<file path="src/rtl/ram18_ctrl.sv">
// ram18_ctrl: request-side controller for the 32x512 1rw1r SRAM macro wrapper.
// Drives macro port 0 from a valid/ready request stream, tracks reads through a
// two-stage valid pipeline matching the macro latency, and returns read data
// through a small credit-managed response FIFO. Port 1 is parked.
// Optional build macro RAM18_CTRL_CLEAR_EN: zero-fill the whole array after
// reset before accepting requests.
module ram18_ctrl #(
  parameter int RSP_DEPTH = 4
) (
  input  logic        clk,
  input  logic        rst,
  input  logic        req_valid,
  output logic        req_ready,
  input  logic        req_we,
  input  logic [3:0]  req_wmask,
  input  logic [8:0]  req_addr,
  input  logic [31:0] req_wdata,
  output logic        rsp_valid,
  input  logic        rsp_ready,
  output logic [31:0] rsp_rdata,
  output logic        init_done,
  output logic        csb0,
  output logic        web0,
  output logic [3:0]  wmask0,
  output logic [8:0]  addr0,
  output logic [31:0] din0,
  input  logic [31:0] dout0,
  output logic        csb1,
  output logic [8:0]  addr1
);

  logic        w_init_done;
  logic        w_clr_active;
  logic [8:0]  w_clr_addr;

`ifdef RAM18_CTRL_CLEAR_EN
  typedef enum logic {ST_INIT, ST_RUN} state_t;
  state_t      r_state, w_state_nxt;
  logic [8:0]  r_clr_addr, w_clr_addr_nxt;

  // Clear-sweep state register; reset restarts the sweep at address 0.
  always_ff @(posedge clk or posedge rst) begin
    if (rst) begin
      r_state    <= ST_INIT;
      r_clr_addr <= '0;
    end else begin
      r_state    <= w_state_nxt;
      r_clr_addr <= w_clr_addr_nxt;
    end
  end

  // Sweep one word per cycle, then hand over to normal request traffic.
  always_comb begin
    w_state_nxt    = r_state;
    w_clr_addr_nxt = r_clr_addr;
    w_clr_active   = 1'b0;
    w_init_done    = 1'b0;
    case (r_state)
      ST_INIT: begin
        w_clr_active   = 1'b1;
        w_clr_addr_nxt = r_clr_addr + 9'd1;
        if (r_clr_addr == 9'h1FF) w_state_nxt = ST_RUN;
      end
      ST_RUN: w_init_done = 1'b1;
      default: ;
    endcase
  end

  assign w_clr_addr = r_clr_addr;
`else
  assign w_init_done  = 1'b1;
  assign w_clr_active = 1'b0;
  assign w_clr_addr   = '0;
`endif

  logic        r_s1, r_s2;
  logic [1:0]  r_wr_ptr, r_rd_ptr;
  logic [2:0]  r_count;
  logic [31:0] r_last;
  logic [31:0] r_fifo [RSP_DEPTH];
  logic        r_csb0, r_web0;
  logic [3:0]  r_wmask0;
  logic [8:0]  r_addr0;
  logic [31:0] r_din0;

  logic [1:0]  w_inflight;
  logic [2:0]  w_occ;
  logic        w_req_ready, w_req_acc, w_rd_acc, w_push, w_pop, w_rsp_valid;

  // Credit: every read in flight or buffered owns a FIFO slot, so a push can
  // never find the FIFO full. Writes obey the same gate to keep ordering trivial.
  assign w_inflight  = {1'b0, r_s1} + {1'b0, r_s2};
  assign w_occ       = r_count + {1'b0, w_inflight};
  assign w_req_ready = w_init_done && (w_occ < 3'(RSP_DEPTH));
  assign w_req_acc   = req_valid && w_req_ready;
  assign w_rd_acc    = w_req_acc && !req_we;
  assign w_push      = r_s2;
  assign w_rsp_valid = (r_count != 3'd0);
  assign w_pop       = w_rsp_valid && rsp_ready;

  // Read valid pipeline: s1 = macro sampling, s2 = dout0 ready to capture.
  always_ff @(posedge clk or posedge rst) begin
    if (rst) begin
      r_s1 <= 1'b0;
      r_s2 <= 1'b0;
    end else begin
      r_s1 <= w_rd_acc;
      r_s2 <= r_s1;
    end
  end

  // Response FIFO pointers, occupancy and last-popped data for the empty case.
  always_ff @(posedge clk or posedge rst) begin
    if (rst) begin
      r_wr_ptr <= '0;
      r_rd_ptr <= '0;
      r_count  <= '0;
      r_last   <= '0;
    end else begin
      if (w_push) r_wr_ptr <= r_wr_ptr + 2'd1;
      if (w_pop) begin
        r_rd_ptr <= r_rd_ptr + 2'd1;
        r_last   <= r_fifo[r_rd_ptr];
      end
      case ({w_push, w_pop})
        2'b10:   r_count <= r_count + 3'd1;
        2'b01:   r_count <= r_count - 3'd1;
        default: r_count <= r_count;
      endcase
    end
  end

  // Response FIFO storage; entries are only read while counted valid.
  always_ff @(posedge clk) begin
    if (w_push) r_fifo[r_wr_ptr] <= dout0;
  end

  // Macro port 0 registers; address/data/mask hold when idle.
  always_ff @(posedge clk or posedge rst) begin
    if (rst) begin
      r_csb0   <= 1'b1;
      r_web0   <= 1'b1;
      r_wmask0 <= '0;
      r_addr0  <= '0;
      r_din0   <= '0;
    end else if (w_clr_active) begin
      r_csb0   <= 1'b0;
      r_web0   <= 1'b0;
      r_wmask0 <= 4'hF;
      r_addr0  <= w_clr_addr;
      r_din0   <= '0;
    end else if (w_req_acc) begin
      r_csb0   <= 1'b0;
      r_web0   <= !req_we;
      r_wmask0 <= req_wmask;
      r_addr0  <= req_addr;
      r_din0   <= req_wdata;
    end else begin
      r_csb0   <= 1'b1;
      r_web0   <= 1'b1;
    end
  end

  assign req_ready = w_req_ready;
  assign init_done = w_init_done;
  assign rsp_valid = w_rsp_valid;
  assign rsp_rdata = w_rsp_valid ? r_fifo[r_rd_ptr] : r_last;
  assign csb0      = r_csb0;
  assign web0      = r_web0;
  assign wmask0    = r_wmask0;
  assign addr0     = r_addr0;
  assign din0      = r_din0;
  assign csb1      = 1'b1;
  assign addr1     = '0;

endmodule
</file>
<file path="config.mk">
export PLATFORM = ihp-sg13g2
export DESIGN_NAME = ram18_ctrl
export DESIGN_NICKNAME = d
export VERILOG_FILES = /design/src/rtl/ram18_ctrl.sv
export SDC_FILE = /design/constraint.sdc
export NUM_CORES = 1
export LEC_CHECK = 0
export BUFFER_PORTS_ARGS = -buffer_cell sg13g2_buf_2
export CORE_ASPECT_RATIO = 0.75
export CORE_MARGIN = 30
export CORE_UTILIZATION = 30
export DETAILED_ROUTE_END_ITERATION = 10
export PLACE_DENSITY = 0.47
export RECOVER_POWER = 25
export SLEW_MARGIN = 20
export SYNTH_ARGS = -nofsm -noshare
export SYNTH_HDL_FRONTEND = slang
export SYNTH_SLANG_ARGS = --single-unit
</file>
<file path="constraint.sdc">
create_clock -name clk -period 3.6 [get_ports clk]
set_clock_uncertainty 0.1 [all_clocks]
set_input_delay 0.72 -clock clk [delete_from_list [all_inputs] [get_ports clk]]
set_output_delay 0.72 -clock clk [all_outputs]
set_load 0.01 [all_outputs]
</file>
==> summary.md <==
| Metric | Value |
|---|---|
| List of most frequent post-synthesis cells | dfrbpq_1 (216), mux2_1 (193), nand4_1 (76) |
| Filler instances | 4224 |
| Pins Over Slew Limit | 0 |
| DRC | 0 |
| Die Y | 286 um |
| GPL Wtd Cong | 0.513 |
| Worst-path fanout max | 7 |
| CP max-delay cell | buf_1 |
| Post-synthesis instance area | 0.0205 mm2 |
| Period utilization | 72.6% |
| Crit path cell chain | buf_1, buf_1, mux4_1, mux2_1, buf_2 |
| Chip width | 362 um |
| Min-Delay Path Class | flip-flop to flip-flop |
| Clock Sinks | 216 |
| DP Wirelength | 33.2 mm |
| Worst Max-Slew Pin Slew | 0.609 ns |
| Top_reg_cell synth | dfrbpq_1 |
| Net count, final | 1330 |
| FP Rows | 59 |
| Drt first pass iters | 4 |
| Hold_buf cts | 0 |
| Post-CTS Setup Inserts | 0 |
| Number of library cell types mapped by synthesis | 33 |
| Placed Instances | 1214 |
| Fin area | 0.0235 mm2 |
| Non-Filler Instances | 1247 |
| WL Metal3 | 21.4 mm |
| Tap cells | 0 |
| Startpoint Class | flip-flop |
| Total CTS buffers | 32 |
| Total global routing overflow | 0 |
| Period minus WS final | 2.61 ns |
| GRT Util Overall | 5.28% |
| Htree depth | 2 |
| Vias/cell | 6.01 |
| TritonCTS clock tree | built |
| VDD IR max | 6330 uV |
| Number of instances resized during post-cts repair | 0 |
| I/O Buffers | 162 |
| CP Buf/Inv Count | 3 |
| Synth Instances | 890 |
| Final WL | 42.8 mm |
| Leak pwr | 2880 nW |
| Clk Latency, worst-skew pair | 0.25 ns |
| Number of setup violations in the final report | 0 |
| Worst path top cell family by delay | buffers and inverters |
| First-pass GRT wire length | 62.9 mm |
| DR WL/cell | 34.3 um |
| YS warnings | 1 |
| Placed standard-cell area | 0.0221 mm2 |
| CTS clk-pin slew, worst paths | 0.03 ns |
| Number of nets with antenna violations after routing | 0 |
| Die Footprint | 0.104 mm2 |
| Area contributors post-synth | dfrbpq_1 (52%), mux2_1 (17%), mux4_1 (5.9%) |
| Clk root buf | buf_16 |
| FMAX | 382 MHz |
| Multi-input logic area | 0.00780 mm2 |
| Vias | 7494 |
| Largest stage delay, worst path | 0.37 ns |
| Clk buf depth | 3 |
| Seq/Total Area, Yosys | 51.6% |
| WL Metal4 | 269 um |
| DRT Metal2 WL | 21.2 mm |
| Core area | 0.0672 mm2 |
| Vias in the first global route | 8258 |
| Final hold viol count | 0 |
| Total Neg Setup Slack | 0 ns |
| Uppermost routed layer | Metal4 |
| Share of Yosys cell area claimed by the top area cell type | 51.6% |
| Max-Cap Viols | 0 |
| Rel. slew slack | 75.7% |
| Initial Util | 30.5% |
| WP data arrival | 1.79 ns |
| RSZ-0062 raised after global routing | false |
| Critical path class | flip-flop to output port |
| Most frequent cell after synthesis | dfrbpq_1 |
| Worst EP required | 2.78 ns |
| Fraction of layout cells with a size suffix above 1 | 14.4% |
| Pin count of the biggest net entering global routing | 9 |
| Largest area contributor in the netlist | dfrbpq_1 |
| Initial antenna violation count | 0 |
| Status | finished clean |
| Number of synthesized register bits | 216 |
| Max-fanout violation count | 0 |
| DRT iter0 DRCs | 231 |
| Top cell by count, worst path | buf_1 |
| Crit end category | output port |
| FF+latch area | 0.0106 mm2 |
| Power per cell area | 437 mW/mm2 |
| Post-Syn Area per Cell | 23.0 um2 |
| Diode count | 0 |
| IO Count | 174 |
| Area Growth Syn to Fin | 14.5% |
## kinds of logic (layout without fill, tap and decap cells)
group,count (synthesis),after routing,share of synthesized area (%)
AOI/OAI and AO/OA,51,51,2.31
xor gates and xnor gates,7,7,0.496
buffers and inverters,152,372,10.2
DFF,216,216,51.6
muxes,225,225,23.0
other,2,139,0.0708
and+or+nand+nor,237,237,12.3
## worst register-to-register path: stages, from the launching register on
cell and delay (ns):
dfrbpq_1 0.20, buf_1 0.16, inv_1 0.08, nor3_1 0.46, buf_1 0.31, buf_1 0.32
mux2_1 0.23
## registers in the layout (all words and copies together), names as in the netlist
register	count
r_fifo	128
din0	32
r_last	32
addr0	9
wmask0	4
r_count	3
r_rd_ptr	2
r_wr_ptr	2
csb0	1
r_s1	1
r_s2	1
web0	1
## power breakdown
part	switching (mW)	internal, mW
clock	0.728	1.33
sequential	0.384	4.76
combinational	1.29	1.75
total	2.41	7.84
## layout by cell type (no fill, tap or decap), types with 27 or more instances in the layout
| cell | netlist | routed |
|---|---|---|
| a21oi_1 | 48 | 49 |
| buf_1 | 22 | 171 |
| buf_16 | 9 | 33 |
| buf_2 | 20 | 117 |
| dfrbpq_1 | 216 | 216 |
| inv_1 | 50 | 50 |
| mux2_1 | 193 | 193 |
| mux4_1 | 32 | 32 |
| nand3_1 | 64 | 64 |
| nand3b_1 | 46 | 46 |
| nand4_1 | 76 | 76 |
| or2_2 | 27 | 27 |
| tiehi | 1 | 130 |
## per-stage QoR
stage	power [mW]	utilization [%]	hold WS (ns)	worst slack, ns
4_1_cts	10.4	35.1	0.144	0.943
3_3_place_gp	8.34	32.8	0.127	1.30
5_1_grt	10.8	34.9	0.158	0.819
6_report	10.3	34.9	0.136	0.985
2_1_floorplan	7.43	-	0.112	1.05
3_5_place_dp	8.34	32.8	0.127	1.20
## per-layer routing
layer   vias up  GRT usage (%)
Metal1     3980              -
Metal5        -              0
Metal2     3465           11.6
Metal3       49           9.68
Metal4        0              0
## final timing paths
path                       cells after the start         from  slack, ns            end
min reg2reg                                    0         r_s1       0.14           r_s2
min                                            0         r_s1       0.14           r_s2
max in group asynchronous                      5          rst       1.82      r_last[1]
max                                            5  r_rd_ptr[0]       0.99   rsp_rdata[3]
min in group asynchronous                      3          rst       0.89       addr0[4]
max reg2reg                                    6         r_s2       1.63  r_fifo[0][27]
## layout make-up
type	instances	area share [%]
Multi-Input combinational cell	520	33.2
Inverter	51	1.19
Clock buffer	33	6.38
Tie cell	139	4.30
Timing Repair Buffer	288	9.81
Sequential cell	216	45.1
No activity file was read; power rests on OpenSTA's default activity.
